### src/rtl/cam_frame_capture.sv
// Camera byte-stream capture: turns pclk/vsync/href/din into addressed framebuffer
// writes in RAW, RGB565, Y or 2x2-decimated Y format, with per-frame geometry status.
module cam_frame_capture #(
    parameter int H_ACTIVE = 640,
    parameter int V_ACTIVE = 480,
    parameter int ADDR_W   = 19,
    parameter int CNT_W    = 8
) (
    input  logic              pclk,
    input  logic              rst_n,
    input  logic              vsync,
    input  logic              href,
    input  logic [7:0]        din,
    input  logic              cap_en,
    input  logic [1:0]        mode,
    output logic [ADDR_W-1:0] addr,
    output logic [15:0]       dout,
    output logic              we,
    output logic              frame_done,
    output logic              frame_err,
    output logic [CNT_W-1:0]  frame_cnt,
    output logic              busy
);

    localparam int LINE_BYTES = 2 * H_ACTIVE;
    localparam int LIM_RAW    = 2 * H_ACTIVE * V_ACTIVE;
    localparam int LIM_PIX    = H_ACTIVE * V_ACTIVE;
    localparam int LIM_DEC    = (H_ACTIVE / 2) * (V_ACTIVE / 2);
    localparam int WC_W       = $clog2(LIM_RAW + 1);
    localparam int BC_W       = $clog2(LINE_BYTES + 2);
    localparam int LC_W       = $clog2(V_ACTIVE + 3);

    localparam logic [1:0] M_RAW = 2'd0;
    localparam logic [1:0] M_RGB = 2'd1;
    localparam logic [1:0] M_Y   = 2'd2;
    localparam logic [1:0] M_DEC = 2'd3;

    typedef enum logic [1:0] {IDLE, SYNC, ACTIVE, SKIP} state_t;

    state_t            state_q, state_d;
    logic              cfg_en_q, cfg_en_d;
    logic [1:0]        cfg_mode_q, cfg_mode_d;
    logic              phase_q, phase_d;
    logic              pix_odd_q, pix_odd_d;
    logic              line_odd_q, line_odd_d;
    logic              in_line_q, in_line_d;
    logic [BC_W-1:0]   byte_cnt_q, byte_cnt_d;
    logic [LC_W-1:0]   line_cnt_q, line_cnt_d;
    logic [7:0]        hi_q, hi_d;
    logic [WC_W-1:0]   wr_cnt_q, wr_cnt_d;
    logic [ADDR_W-1:0] addr_q, addr_d;
    logic [15:0]       dout_q, dout_d;
    logic              we_q, we_d;
    logic              err_q, err_d;
    logic              ovf_q, ovf_d;
    logic              done_q, done_d;
    logic              ferr_q, ferr_d;
    logic [CNT_W-1:0]  fcnt_q, fcnt_d;

    logic [WC_W-1:0]   limit;
    logic [BC_W-1:0]   bytes_now;
    logic [LC_W-1:0]   lines_final;
    logic              line_end;
    logic              want_wr;

    always_ff @(posedge pclk or negedge rst_n) begin
        if (!rst_n) begin
            state_q    <= IDLE;
            cfg_en_q   <= 1'b0;
            cfg_mode_q <= M_RAW;
            phase_q    <= 1'b0;
            pix_odd_q  <= 1'b0;
            line_odd_q <= 1'b0;
            in_line_q  <= 1'b0;
            byte_cnt_q <= '0;
            line_cnt_q <= '0;
            hi_q       <= '0;
            wr_cnt_q   <= '0;
            addr_q     <= '0;
            dout_q     <= '0;
            we_q       <= 1'b0;
            err_q      <= 1'b0;
            ovf_q      <= 1'b0;
            done_q     <= 1'b0;
            ferr_q     <= 1'b0;
            fcnt_q     <= '0;
        end else begin
            state_q    <= state_d;
            cfg_en_q   <= cfg_en_d;
            cfg_mode_q <= cfg_mode_d;
            phase_q    <= phase_d;
            pix_odd_q  <= pix_odd_d;
            line_odd_q <= line_odd_d;
            in_line_q  <= in_line_d;
            byte_cnt_q <= byte_cnt_d;
            line_cnt_q <= line_cnt_d;
            hi_q       <= hi_d;
            wr_cnt_q   <= wr_cnt_d;
            addr_q     <= addr_d;
            dout_q     <= dout_d;
            we_q       <= we_d;
            err_q      <= err_d;
            ovf_q      <= ovf_d;
            done_q     <= done_d;
            ferr_q     <= ferr_d;
            fcnt_q     <= fcnt_d;
        end
    end

    always_comb begin
        case (cfg_mode_q)
            M_RAW:   limit = WC_W'(LIM_RAW);
            M_DEC:   limit = WC_W'(LIM_DEC);
            default: limit = WC_W'(LIM_PIX);
        endcase
    end

    // Byte and line counts saturate one past nominal so long lines/frames still flag.
    always_comb begin
        if (href && byte_cnt_q != BC_W'(LINE_BYTES + 1)) begin
            bytes_now = byte_cnt_q + BC_W'(1);
        end else begin
            bytes_now = byte_cnt_q;
        end
        line_end    = href | in_line_q;
        lines_final = line_cnt_q + LC_W'(line_end);
        case (cfg_mode_q)
            M_RAW:   want_wr = 1'b1;
            M_RGB:   want_wr = phase_q;
            M_Y:     want_wr = ~phase_q;
            default: want_wr = ~phase_q & ~pix_odd_q & ~line_odd_q;
        endcase
    end

    always_comb begin
        state_d    = state_q;
        cfg_en_d   = cfg_en_q;
        cfg_mode_d = cfg_mode_q;
        phase_d    = href ? ~phase_q : 1'b0;
        pix_odd_d  = pix_odd_q;
        line_odd_d = line_odd_q;
        in_line_d  = in_line_q;
        byte_cnt_d = byte_cnt_q;
        line_cnt_d = line_cnt_q;
        hi_d       = hi_q;
        wr_cnt_d   = wr_cnt_q;
        addr_d     = we_q ? addr_q + ADDR_W'(1) : addr_q;
        dout_d     = dout_q;
        we_d       = 1'b0;
        err_d      = err_q;
        ovf_d      = ovf_q;
        done_d     = 1'b0;
        ferr_d     = ferr_q;
        fcnt_d     = fcnt_q;

        if (vsync) begin
            cfg_en_d   = cap_en;
            cfg_mode_d = mode;
        end

        case (state_q)
            IDLE: begin
                if (vsync) state_d = SYNC;
            end
            SYNC: begin
                addr_d     = '0;
                phase_d    = 1'b0;
                pix_odd_d  = 1'b0;
                line_odd_d = 1'b0;
                in_line_d  = 1'b0;
                byte_cnt_d = '0;
                line_cnt_d = '0;
                wr_cnt_d   = '0;
                if (!vsync) begin
                    state_d = cfg_en_q ? ACTIVE : SKIP;
                    err_d   = 1'b0;
                    ovf_d   = 1'b0;
                end
            end
            ACTIVE: begin
                if (vsync) begin
                    // A line still open at vsync is closed here; its last byte is not written.
                    state_d = SYNC;
                    done_d  = 1'b1;
                    fcnt_d  = fcnt_q + CNT_W'(1);
                    ferr_d  = err_q | ovf_q
                            | (line_end && bytes_now != BC_W'(LINE_BYTES))
                            | (lines_final != LC_W'(V_ACTIVE));
                end else if (href) begin
                    byte_cnt_d = bytes_now;
                    in_line_d  = 1'b1;
                    if (phase_q) pix_odd_d = ~pix_odd_q;
                    else         hi_d      = din;
                    if (want_wr) begin
                        if (wr_cnt_q < limit) begin
                            we_d     = 1'b1;
                            dout_d   = (cfg_mode_q == M_RGB) ? {hi_q, din} : {8'h00, din};
                            wr_cnt_d = wr_cnt_q + WC_W'(1);
                        end else begin
                            ovf_d = 1'b1;
                        end
                    end
                end else begin
                    pix_odd_d = 1'b0;
                    if (in_line_q) begin
                        in_line_d  = 1'b0;
                        byte_cnt_d = '0;
                        line_odd_d = ~line_odd_q;
                        if (line_cnt_q != LC_W'(V_ACTIVE + 1)) line_cnt_d = line_cnt_q + LC_W'(1);
                        if (byte_cnt_q != BC_W'(LINE_BYTES)) err_d = 1'b1;
                    end
                end
            end
            SKIP: begin
                if (vsync) state_d = SYNC;
            end
            default: state_d = IDLE;
        endcase
    end

    assign addr       = addr_q;
    assign dout       = dout_q;
    assign we         = we_q;
    assign frame_done = done_q;
    assign frame_err  = ferr_q;
    assign frame_cnt  = fcnt_q;
    assign busy       = (state_q == ACTIVE);

endmodule

### config.mk
export PLATFORM = ihp-sg13g2
export DESIGN_NAME = cam_frame_capture
export DESIGN_NICKNAME = d
export VERILOG_FILES = /design/src/rtl/cam_frame_capture.sv
export SDC_FILE = /design/constraint.sdc
export NUM_CORES = 1
export LEC_CHECK = 0
export BUFFER_PORTS_ARGS = -buffer_cell sg13g2_buf_1
export CORE_MARGIN = 20
export CORE_UTILIZATION = 59
export DETAILED_ROUTE_END_ITERATION = 8
export GPL_ROUTABILITY_DRIVEN = 0
export MAX_ROUTING_LAYER = Metal4
export PLACE_DENSITY = 0.84
export RECOVER_POWER = 50
export SETUP_SLACK_MARGIN = 0.1
export SYNTH_ARGS = -nofsm -noshare
export SYNTH_HDL_FRONTEND = slang
export SYNTH_SLANG_ARGS = --single-unit
### constraint.sdc
create_clock -name pclk -period 4.22 [get_ports pclk]
set_clock_uncertainty 0.2 [all_clocks]
set_input_delay 0.422 -clock pclk [delete_from_list [all_inputs] [get_ports pclk]]
set_output_delay 0.422 -clock pclk [all_outputs]
set_load 0.02 [all_outputs]
## Yosys cells after proc, flatten, opt, wreduce, memory -nomap -nowiden

Index checks and enable logic that the tools add are counted.

- Flip-flop bits (word level): 105
- Logic and storage cells: 134
- Input port bits: 15
- Output and inout bits: 47

- Multiplexer cells: 55
- Magnitude comparators: 1
- Add/sub/neg operators: 6
- Equal/unequal tests: 24
- Reductions and logical operators: 19
- Bitwise operators: 10

Operator list:

| kind | count |
|---|---|
| $mux 20 | 4 |
| $pmux 20 s2 | 2 |
| $mux 11 | 4 |
| $mux 19 | 2 |
| $mux 9 | 4 |
| $ne 11x11->1 const B | 3 |
| $mux 1 | 27 |
| $pmux 11 s2 | 1 |
| $add 20x1->20 const B | 1 |
| $lt 20x20->1 | 1 |
| $add 19x1->19 const B | 1 |
| $ne 9x9->1 const B | 2 |
| $pmux 9 s2 | 1 |
| $mux 16 | 1 |
| $reduce_and 5->1 | 3 |
| $ne 2x1->1 const B | 6 |
| $reduce_and 6->1 | 2 |
| $add 11x1->11 const B | 1 |
| $ne 2x2->1 const B | 5 |
| $pmux 1 s2 | 5 |
| $add 9x1->9 | 1 |
| $add 9x1->9 const B | 1 |
| $add 8x1->8 const B | 1 |
| $eq 2x2->1 const B | 4 |
| other kinds (15) | 32 |

## Longest topological paths before layout

Gate-level depths: netlist of the first run.

- Depth after elaboration: 8
- Depth in mapped cells: 12
- Depth with buffers taken out: 7

## Least setup slack after synthesis of the first run

No wires, ideal clock.

- Path type: input to register
- From: in href
- To: reg wr_cnt_q[18]
- Stages: 11
- Data arrival time: 1.494 ns
- Path buffers: 4
- Library setup time: 0.118 ns
- Data required time: 3.902 ns
- Path slack: 2.408 ns
- Cell sequence: buf_8 -> nand3b_1 -> nand2b_1 -> buf_4 -> a221oi_1 -> buf_2 -> nand3_1 -> buf_4 -> inv_4 -> nand4_1 -> mux2_1

- Cells in the longest elaborated chain, start to end: 2

Ends and longest elaborated chain:

| item | RTL line | RTL |
|---|---|---|
| start: declaration | 12 | `input logic href,` |
| $ne 2x2->1 (no source line) | n/a |  |
| $reduce_and 5->1 (no source line) | n/a |  |
| end signal: assignment | 98 | `wr_cnt_q <= wr_cnt_d;` |
| end: declaration | 50 | `logic [WC_W-1:0] wr_cnt_q, wr_cnt_d;` |

Every way passes these cells.
A chain may end at the register's enable or synchronous reset.

## Worst setup path in the final report of the first run

- From: reg state_q[0]
- To: reg dout_q[14] (netlist: dout[14])

- Cells in the longest elaborated chain, start to end: 2

Ends and longest elaborated chain:

| item | RTL line | RTL |
|---|---|---|
| start: declaration | 40 | `state_t state_q, state_d;` |
| start signal: assignment | 88 | `state_q <= state_d;` |
| $eq 2x2->1 | 161 | `case (state_q)` |
| $reduce_and 5->1 (no source line) | n/a |  |
| end signal: assignment | 100 | `dout_q <= dout_d;` |
| end: declaration | 52 | `logic [15:0] dout_q, dout_d;` |

Every way passes these cells.

==> results_dict.tcl, run 1 <==
set metrics [dict create \
    dieArea_mm2 0.0278 \
    fmax_mhz 391 \
    clk_latency_ps 340 \
    hp-start "cap_en" \
    fin_nets 631 \
    cts_setup_buffers 0 \
    cts_max_level 4 \
    synth_comb_area_leader "simple AND/OR/NAND/NOR gates" \
    die_h_um 167 \
    diodes 0 \
    synth-seq-cells 105 \
    cts_buffer_depth 2 \
    cts_resized 0 \
    maxSlewViolCount 0 \
    synth-seq-area-share_pct 54.3 \
    synth-simple-area-share_pct 21.2 \
    synth_compound_area_share_pct 10.1 \
    tap_cells 0 \
    final_hold_viol_count 0 \
    synth_cell_types 30 \
    clockRootBuffer "buf_4" \
    die_x_um 167 \
    routed.top_layer "Metal4" \
    final_util_pct 66.9 \
    grt_max_degree 17 \
    globalRouteOverflowTotal 0 \
    final_common_cell "dfrbpq_1" \
    grt_util_all_layers_pct 10.7 \
    r2r_start "state_q[0]" \
    cts_hold_buf 0 \
    final.setup.tns_ps 0 \
    dr_total_vias 3993 \
    dr.pass1.iters 4 \
    synth_cells 540 \
    avgSynthCellArea_um2 17.5 \
    wl_um 15600 \
    path_class "flip-flop to flip-flop" \
    dr_wl_metal3_um 6160 \
    worst_slew_pin_slew_ps 504 \
    drive_gt1_share_pct 2.90 \
    worst-endpoint-required_ps 4220 \
    crit_path_end_kind "flip-flop" \
    path_common_cell "buf_1" \
    postRouteAntennaNets 0 \
    synth_xor_area_share_pct 5.37 \
    power.density_mw_per_mm2 212 \
    core_mm2 0.0153 \
    min_period_ps 2560 \
    finalCritPeriodShare_pct 60.6 \
    cts.sinks 105 \
    synth.area.mux_share_pct 4.22 \
    clkTransAtPathRegs_ps 40 \
    drtIter0Drc 188 \
    antenna_found_initial 0 \
    cts_buffers 17 \
    wl_metal4_um 499 \
    cts_tree "done" \
    violations "fanout limit" \
    viasPerCell 6.43 \
    worst_hold_path_type "input pin to flip-flop" \
    critPathMaxFanout 8 \
    ys_warn_count 1 \
    syn_nets 555 \
    grt_setup_unrepaired "no" \
    arrival_ps 2560 \
    status "finished, violations left" \
    ios 62 \
    synth_area_mm2 0.00947 \
    row_count 32 \
    synthToLayoutAreaGrowth_pct 7.95 \
    leakagePower_nw 369 \
    fin_area_mm2 0.0102 \
    cp-start-kind "flip-flop" \
    grt_pass1_vias 3959 \
    portBuffers 61 \
    post_drt_wl_per_cell_um 25.1 \
    slew_headroom_pct 79.9 \
    num-fill-cells 727 \
    cpPeakStageDelay_ps 430 \
    setup_viol 0 \
    drv_cap 0 \
    cp.buffers_inverters 4 \
    place_area_mm2 0.00979 \
    wl_metal2_um 8940 \
    post-dp-hpwl_um 12200 \
    ir_drop_uv 2500 \
    crit_family "simple AND/OR/NAND/NOR gates" \
    drc 0 \
    cp_slowest_cell "nand3_1" \
    grt_pass1_wl_um 25400 \
    final_cell_mix "105 x dfrbpq_1, 95 x buf_1, 59 x o21ai_1" \
    crit_chain "nand3b_1 > nand2b_1 > a221oi_1 > nand3_1 > buf_1 > buf_1 > buf_1 > buf_1 > o21ai_1" \
    start_util_pct 62.0 \
    setup.worst_path.start "state_q[0]" \
    fanout_violations 1 \
]
## path summary, 6_finish.rpt
path,endpoint,slack (ps),cells after the start
setup / recovery,dout[14],1660,9
hold / removal,cfg_en_q,80,2
setup reg to reg,dout[14],1660,9
hold reg to reg,dout[15],80,2
max in group asynchronous,dout[0],2730,5
min in group asynchronous,line_cnt_q[3],200,1
## power breakdown
group | internal (mW) | total (mW) | switching [mW]
combinational | 0.0629 | 0.163 | 0.100
clock | 0.291 | 0.522 | 0.231
sequential | 1.45 | 1.49 | 0.0368
total | 1.80 | 2.17 | 0.368
## metal layers
metal | global-route usage (%) | vias to the layer above
Metal3 | 11.0 | 87
Metal4 | 0 | 0
Metal2 | 20.8 | 1806
Metal1 | - | 2100
Metal5 | - | -
## flip-flops by register name, indices dropped and copies added (netlist names)
signal,cells
err_q,1
in_line_q,1
dout,16
frame_cnt,8
cfg_mode_q,2
we,1
line_odd_q,1
ovf_q,1
frame_err,1
byte_cnt_q,11
addr,19
phase_q,1
wr_cnt_q,20
line_cnt_q,9
cfg_en_q,1
frame_done,1
hi_q,8
state_q,2
pix_odd_q,1
## layout make-up
class                           count  area [µm²]  area share (%)
Sequential cell                   105        5140            50.3
Clock inverter                      7        38.1           0.373
Timing Repair Buffer               95         689            6.75
Inverter                           16        92.5           0.905
Clock buffer                       17         392            3.83
Multi-Input combinational cell    381        3860            37.8
## Yosys cell counts
cell / count / area share [%]
a21o_1: 7 / 0.94
a21oi_1: 27 / 2.6
a221oi_1: 3 / 0.46
a22oi_1: 4 / 0.46
and2_1: 11 / 1.1
and3_1: 8 / 1.1
and4_1: 5 / 0.77
buf_1: 26 / 2.0
buf_2: 5 / 0.48
buf_4: 4 / 0.61
buf_8: 3 / 0.75
dfrbpq_1: 105 / 54
inv_1: 15 / 0.86
inv_4: 1 / 0.11
mux2_1: 22 / 4.2
nand2_1: 51 / 3.9
nand2b_1: 6 / 0.57
nand3_1: 24 / 2.3
nand3b_1: 7 / 0.94
nand4_1: 18 / 2.1
nor2_1: 54 / 4.1
nor2_2: 1 / 0.11
nor2b_1: 8 / 0.77
nor3_1: 9 / 0.86
nor4_1: 8 / 0.92
o21ai_1: 59 / 5.7
or2_1: 5 / 0.48
or3_1: 9 / 1.2
xnor2_1: 16 / 2.5
xor2_1: 19 / 2.9
## metrics by stage
stage	hold slack [ps]	setup WS, ps	std cells	power, mW
after CTS	61.6	1700	621	2.19
after floorplan	62.0	2410	540	1.59
after global routing	49.9	1500	621	2.24
after global placement	68.3	1600	597	1.66
after detailed placement	70.8	1410	597	1.67
final	77.5	1660	621	2.17
## logic make-up (layout without fill, tap and decap cells)
| logic type | after synthesis | count (layout) |
|---|---|---|
| xor+xnor | 35 | 35 |
| buf+inv | 54 | 135 |
| mux | 22 | 22 |
| compound gates | 100 | 100 |
| flops | 105 | 105 |
| simple gates | 224 | 224 |
(Power assumes the default switching activity.)
==> run 2: changes to the inputs <==
Settings changed: CORE_UTILIZATION 59 to 58, PLACE_DENSITY 0.84 to 0.83.
Clock period 4.22 ns to 2.64 ns, I/O delays scaled along.
==> run 2 against run 1 <==
The run still ends with fanout limit unresolved. Worst setup slack lost 940 ps. Die area grew 1.3%. Non-clock buffer count grew 14. Cell area grew 2.0%. Final cell count grew 2.3%.
==> results_dict.tcl, run 2 (same netlist as run 1, synthesis figures left out) <==
set metrics [dict create \
    drv_cap 0 \
    die_h_um 168 \
    worst_hold_path_type "input pin to flip-flop" \
    ir_drop_uv 5920 \
    drtIter0Drc 196 \
    setup_viol 0 \
    worst_slew_pin_slew_ps 537 \
    crit_path_end_kind "flip-flop" \
    synthToLayoutAreaGrowth_pct 10.1 \
    grt_pass1_wl_um 25900 \
    grt_max_degree 17 \
    regMostFlops "wr_cnt_q" \
    antenna_found_initial 0 \
    status "finished, violations left" \
    viasPerCell 6.44 \
    die_x_um 168 \
    violations "fanout limit" \
    largest_reg_flops 20 \
    wl_um 16200 \
    fanout_violations 1 \
    globalRouteOverflowTotal 0 \
    fin_area_mm2 0.0104 \
    arrival_ps 1930 \
    portBuffers 61 \
    post_drt_wl_per_cell_um 25.5 \
    num-fill-cells 739 \
    cts_setup_buffers 0 \
    crit_family "simple AND/OR/NAND/NOR gates" \
    worst-endpoint-required_ps 2660 \
    fin_nets 645 \
    cp.buffers_inverters 3 \
    cts_resized 0 \
    grt_pass1_vias 4083 \
    drive_gt1_share_pct 2.99 \
    clk_latency_ps 340 \
    min_path_cells 3 \
    cpPeakStageDelay_ps 290 \
    dr.pass1.iters 4 \
    reg2regPathDepth 8 \
    start_util_pct 59.7 \
    dr_total_vias 4088 \
    grt_setup_unrepaired "no" \
    power.density_mw_per_mm2 334 \
    path_common_cell "buf_1" \
    maxSlewViolCount 0 \
    hold_slack_ps 42.9 \
    final_cell_mix "105 x dfrbpq_1, 97 x buf_1, 59 x o21ai_1" \
    path_class "flip-flop to flip-flop" \
    wl_metal2_um 9450 \
    cts_hold_buf 11 \
    wl_metal4_um 544 \
    worst-path-stages 8 \
    drc 0 \
    multi_input_area_mm2 0.00386 \
    place_area_mm2 0.00982 \
    post-dp-hpwl_um 12100 \
    cts_tree "done" \
    final_common_cell "dfrbpq_1" \
    cts_buffer_depth 2 \
    final_hold_viol_count 0 \
    cp-start-kind "flip-flop" \
    row_count 33 \
    diodes 0 \
    cts.sinks 105 \
    grt_util_all_layers_pct 10.9 \
    clkTransAtPathRegs_ps 40 \
    core_mm2 0.0159 \
    crit_chain "o21ai_1 > a21oi_1 > nor3_1 > nand3_1 > buf_1 > buf_1 > buf_1 > mux2_1" \
    min_period_ps 1910 \
    final.setup.tns_ps 0 \
    leakagePower_nw 400 \
    fmax_mhz 523 \
    regArea_mm2 0.00514 \
    cts_buffers 17 \
    dieArea_mm2 0.0281 \
    finalCritPeriodShare_pct 72.4 \
    clockRootBuffer "buf_4" \
    slew_headroom_pct 78.6 \
    critPathMaxFanout 8 \
    tap_cells 0 \
    postRouteAntennaNets 0 \
    ios 62 \
    dr_wl_metal3_um 6210 \
    cts_max_level 4 \
    cp_slowest_cell "nor3_1" \
]
run 2: cell count changes in the layout (fill, tap and decap cells not counted), sizes merged:
cell,delta
dlygate4sd3,+11
buf,+3
run 2: metrics by stage:
step,std cells,utilization [%],setup WS [ps],power [mW]
floorplan,540,-,986,2.55
global placement,600,61.9,670,2.65
detailed placement,600,61.9,598,2.66
CTS,635,65.7,724,3.51
global route,635,65.7,571,3.59
finish,635,65.7,728,3.49
run 2: routing by layer:
layer	global-route usage [%]	share of wire [%]
Metal3	10.7	38
Metal2	22.1	58
Metal5	-	0
Metal4	0.0647	3.4
run 2: path summary, 6_finish.rpt:
| kind | start | endpoint | slack (ps) |
|---|---|---|---|
| worst max-delay path | wr_cnt_q[16] | dout[7] | 730 |
| worst min-delay path | vsync | ovf_q | 40 |
| worst max register to register | wr_cnt_q[16] | dout[7] | 730 |
| worst min register to register | frame_cnt[7] | frame_cnt[7] | 80 |
| max in group asynchronous | rst_n | dout[3] | 1440 |
| min in group asynchronous | rst_n | line_cnt_q[4] | 210 |
run 2: tightest hold or removal path, stage by stage:
cell and delay [ps]:
buf_1 60, inv_1 130, a21oi_1 100
run 2: power breakdown:
group | total [mW] | switching (mW) | internal [mW]
Sequential | 2.37 | 0.0579 | 2.32
Clock | 0.838 | 0.372 | 0.465
Combinational | 0.275 | 0.166 | 0.110
run 2: final cells by class:
type | instances | area share (%)
clock buffer | 17 | 3.76
multi-input combinational | 381 | 37.1
timing repair buffer | 109 | 8.56
clock inverter | 7 | 0.366
inverter | 16 | 0.888
sequential | 105 | 49.3
==> run 3: changes to the inputs <==
Settings changed: ABC_AREA set to 1, CORE_UTILIZATION 58 to 52, PLACE_DENSITY 0.83 to 0.79.
Clock period 2.64 ns to 1.6 ns, I/O delays scaled along.
==> run 3 against run 2 <==
The flow finishes with violations (fanout limit, setup timing). Critical path depth is 8 higher. Global-route usage is 0.65 points higher. Die area is 4.1% higher. Combinational power grew to 2.9 times the previous value. Cell area is 13% higher. Area after synthesis is 5.5% lower. Wire length is 10% higher. Critical path type unchanged.
==> results_dict.tcl, run 3 <==
set metrics [dict create \
    ys_warn_count 1 \
    power.density_mw_per_mm2 540 \
    viasPerCell 5.57 \
    yosysMostFrequentCell "dfrbpq_1" \
    finalWorstSetupSlack_ps -193 \
    drv_cap 0 \
    start_util_pct 54.9 \
    clk_latency_ps 350 \
    largest_reg_flops 20 \
    cts_max_level 4 \
    final_cell_mix "207 x buf_1, 93 x dfrbpq_1, 86 x inv_1" \
    grt_pass1_vias 4579 \
    critPathMaxFanout 2 \
    clockRootBuffer "buf_4" \
    cpPeakStageDelay_ps 190 \
    postRouteAntennaNets 0 \
    post-dp-hpwl_um 12900 \
    portBuffers 61 \
    diodes 0 \
    leakagePower_nw 360 \
    setup.worst_path.start "wr_cnt_q[1]" \
    setup_viol 16 \
    fmax_mhz 558 \
    synth_xor_area_share_pct 2.27 \
    path_common_cell "buf_1" \
    row_count 33 \
    synth_cell_types 27 \
    post_drt_wl_per_cell_um 21.6 \
    ios 62 \
    violations "fanout limit, setup timing" \
    fin_nets 832 \
    avgSynthCellArea_um2 15.6 \
    cp_slowest_cell "dfrbpq_1" \
    ff2ff_setup_slack_ps -190 \
    synth-seq-cells 105 \
    worst_hold_path_type "input pin to flip-flop" \
    final.setup.tns_ps -2030 \
    synthToLayoutAreaGrowth_pct 31.8 \
    worst_slew_pin_slew_ps 381 \
    ir_drop_uv 6180 \
    synth.area.mux_share_pct 0 \
    drive_gt1_share_pct 17.3 \
    place_area_mm2 0.0101 \
    synth-seq-area-share_pct 57.5 \
    regMostFlops "wr_cnt_q" \
    p_int_mw 5.11 \
    dr_total_vias 4620 \
    power_mw 6.37 \
    grt_pass1_wl_um 28400 \
    reg2regPathDepth 16 \
    cts_buffers 17 \
    min_to "line_odd_q" \
    synth-simple-area-share_pct 24.4 \
    yosys.area.top_type "dfrbpq_1" \
    slew_headroom_pct 84.8 \
    die_h_um 171 \
    grt_max_degree 17 \
    switching_power_mw 1.26 \
    min_period_ps 1790 \
    clkTransAtPathRegs_ps 40 \
    arrival_ps 1810 \
    p_clk_share_pct 23.0 \
    dr.pass1.iters 4 \
    fin_area_mm2 0.0118 \
    globalRouteOverflowTotal 0 \
    dieArea_mm2 0.0293 \
    maxSlewViolCount 0 \
    final_common_cell "buf_1" \
    hp-start "vsync" \
    core_mm2 0.0163 \
    synthFlopType "dfrbpq_1" \
    synth_cells 572 \
    power_frac_seq_pct 64.3 \
    path_class "flip-flop to flip-flop" \
    syn_nets 587 \
    wl_um 17900 \
    grt_util_all_layers_pct 11.6 \
    finalCritPeriodShare_pct 112 \
    grt_setup_unrepaired "yes" \
    r2r_start "wr_cnt_q[1]" \
    synthTopCellsByArea "dfrbpq_1 57%, nor2_1 6.2%, nand2_1 5.6%, inv_1 5.5%, o21ai_1 4.5%" \
    yosysTopAreaCellShare_pct 57.5 \
    crit_path_end_kind "flip-flop" \
    synth_area_mm2 0.00895 \
    combPwrFrac_pct 12.7 \
    cp-start-kind "flip-flop" \
    tap_cells 0 \
    cts.sinks 105 \
    synth_comb_area_leader "simple AND/OR/NAND/NOR gates" \
    r2r_end "wr_cnt_q[14]" \
    drtIter0Drc 257 \
    synth_common_cells "105 x dfrbpq_1, 90 x inv_1, 76 x nor2_1" \
    cts_buffer_depth 2 \
    antenna_found_initial 0 \
    worst-endpoint-required_ps 1620 \
    crit_chain "nand2_2 > nor2b_2 > nand2_2 > nor2b_2 > nand2_2 > nor2b_2 > nand4_1 > nor2_2 > nand3_1 > buf_1 > buf_1 > buf_1 > buf_1 > nor2_2 > nor2_2 > nor3_2" \
    switching_share_pct 19.7 \
    drc 0 \
    cts_tree "done" \
    final_hold_viol_count 0 \
    synth_compound_area_share_pct 9.10 \
    fanout_violations 1 \
    min_path_cells 7 \
    die_x_um 171 \
    status "finished, violations left" \
]
[run 3: kinds of logic after synthesis]
| logic type | after synthesis |
|---|---|
| xor+xnor | 14 |
| flops | 105 |
| simple gates | 261 |
| compound gates | 88 |
| buf+inv | 104 |
[run 3: cell type report]
type	count	area, µm²
fill	707	4490
sequential	105	5170
clock inverter	7	38.1
timing repair buffer	239	2100
clock buffer	25	450
multi-input combinational	363	3520
inverter	91	517
[run 3: what timing repair did]
action | 4_1_cts | 5_1_grt
hold buffers | 20 | 1
endpoints found under the hold margin | 23 | 1
pin swaps | 17 | 25
endpoints found under the setup margin | 44 | 73
setup buffers | 40 | 18
resized for setup | 40 | 68
[run 3: worst max path at each step]
stage	to	cells after the start
detailed placement	addr[18]	10
global route	wr_cnt_q[13]	16
floorplan	addr[18]	10
global placement	wr_cnt_q[18]	14
CTS	addr[16]	10
finish	wr_cnt_q[14]	16
[run 3: routing by layer]
layer | wire length [µm] | vias to the layer above | track usage, % | part of all wire, %
Metal1 | - | 2428 | - | -
Metal2 | 10600 | 2044 | 23.9 | 59
Metal3 | 6460 | 148 | 10.9 | 36
Metal4 | 847 | 0 | 0.126 | 4.7
Metal5 | 0 | - | - | 0
[run 3: power groups by stage]
stage               clock network [mW]  logic [mW]  registers (mW)
finish                            1.46       0.808            4.10
global route                      1.59       0.895            4.12
CTS                               1.49       0.788            4.09
detailed placement                   0       0.734            4.12
global placement                     0       0.703            4.12
floorplan                            0       0.267            4.25
[run 3: worst max-delay path: cells and delay by family (launching register included)]
family / cells / cell delay (ps)
buffers and inverters: 4 / 300
and+or+nand+nor: 12 / 980
DFF: 1 / 190
[run 3: through the flow]
stage                     hold slack, ps  setup WS [ps]  util (%)  std cells
final                               15.9           -193      72.4        830
after global routing                5.37           -324      72.4        830
after CTS                           7.44           -119      69.9        812
after detailed placement            66.7           -183      62.2        720
after global placement              68.8          -62.0      62.2        720
after floorplan                     49.4           -108         -        572
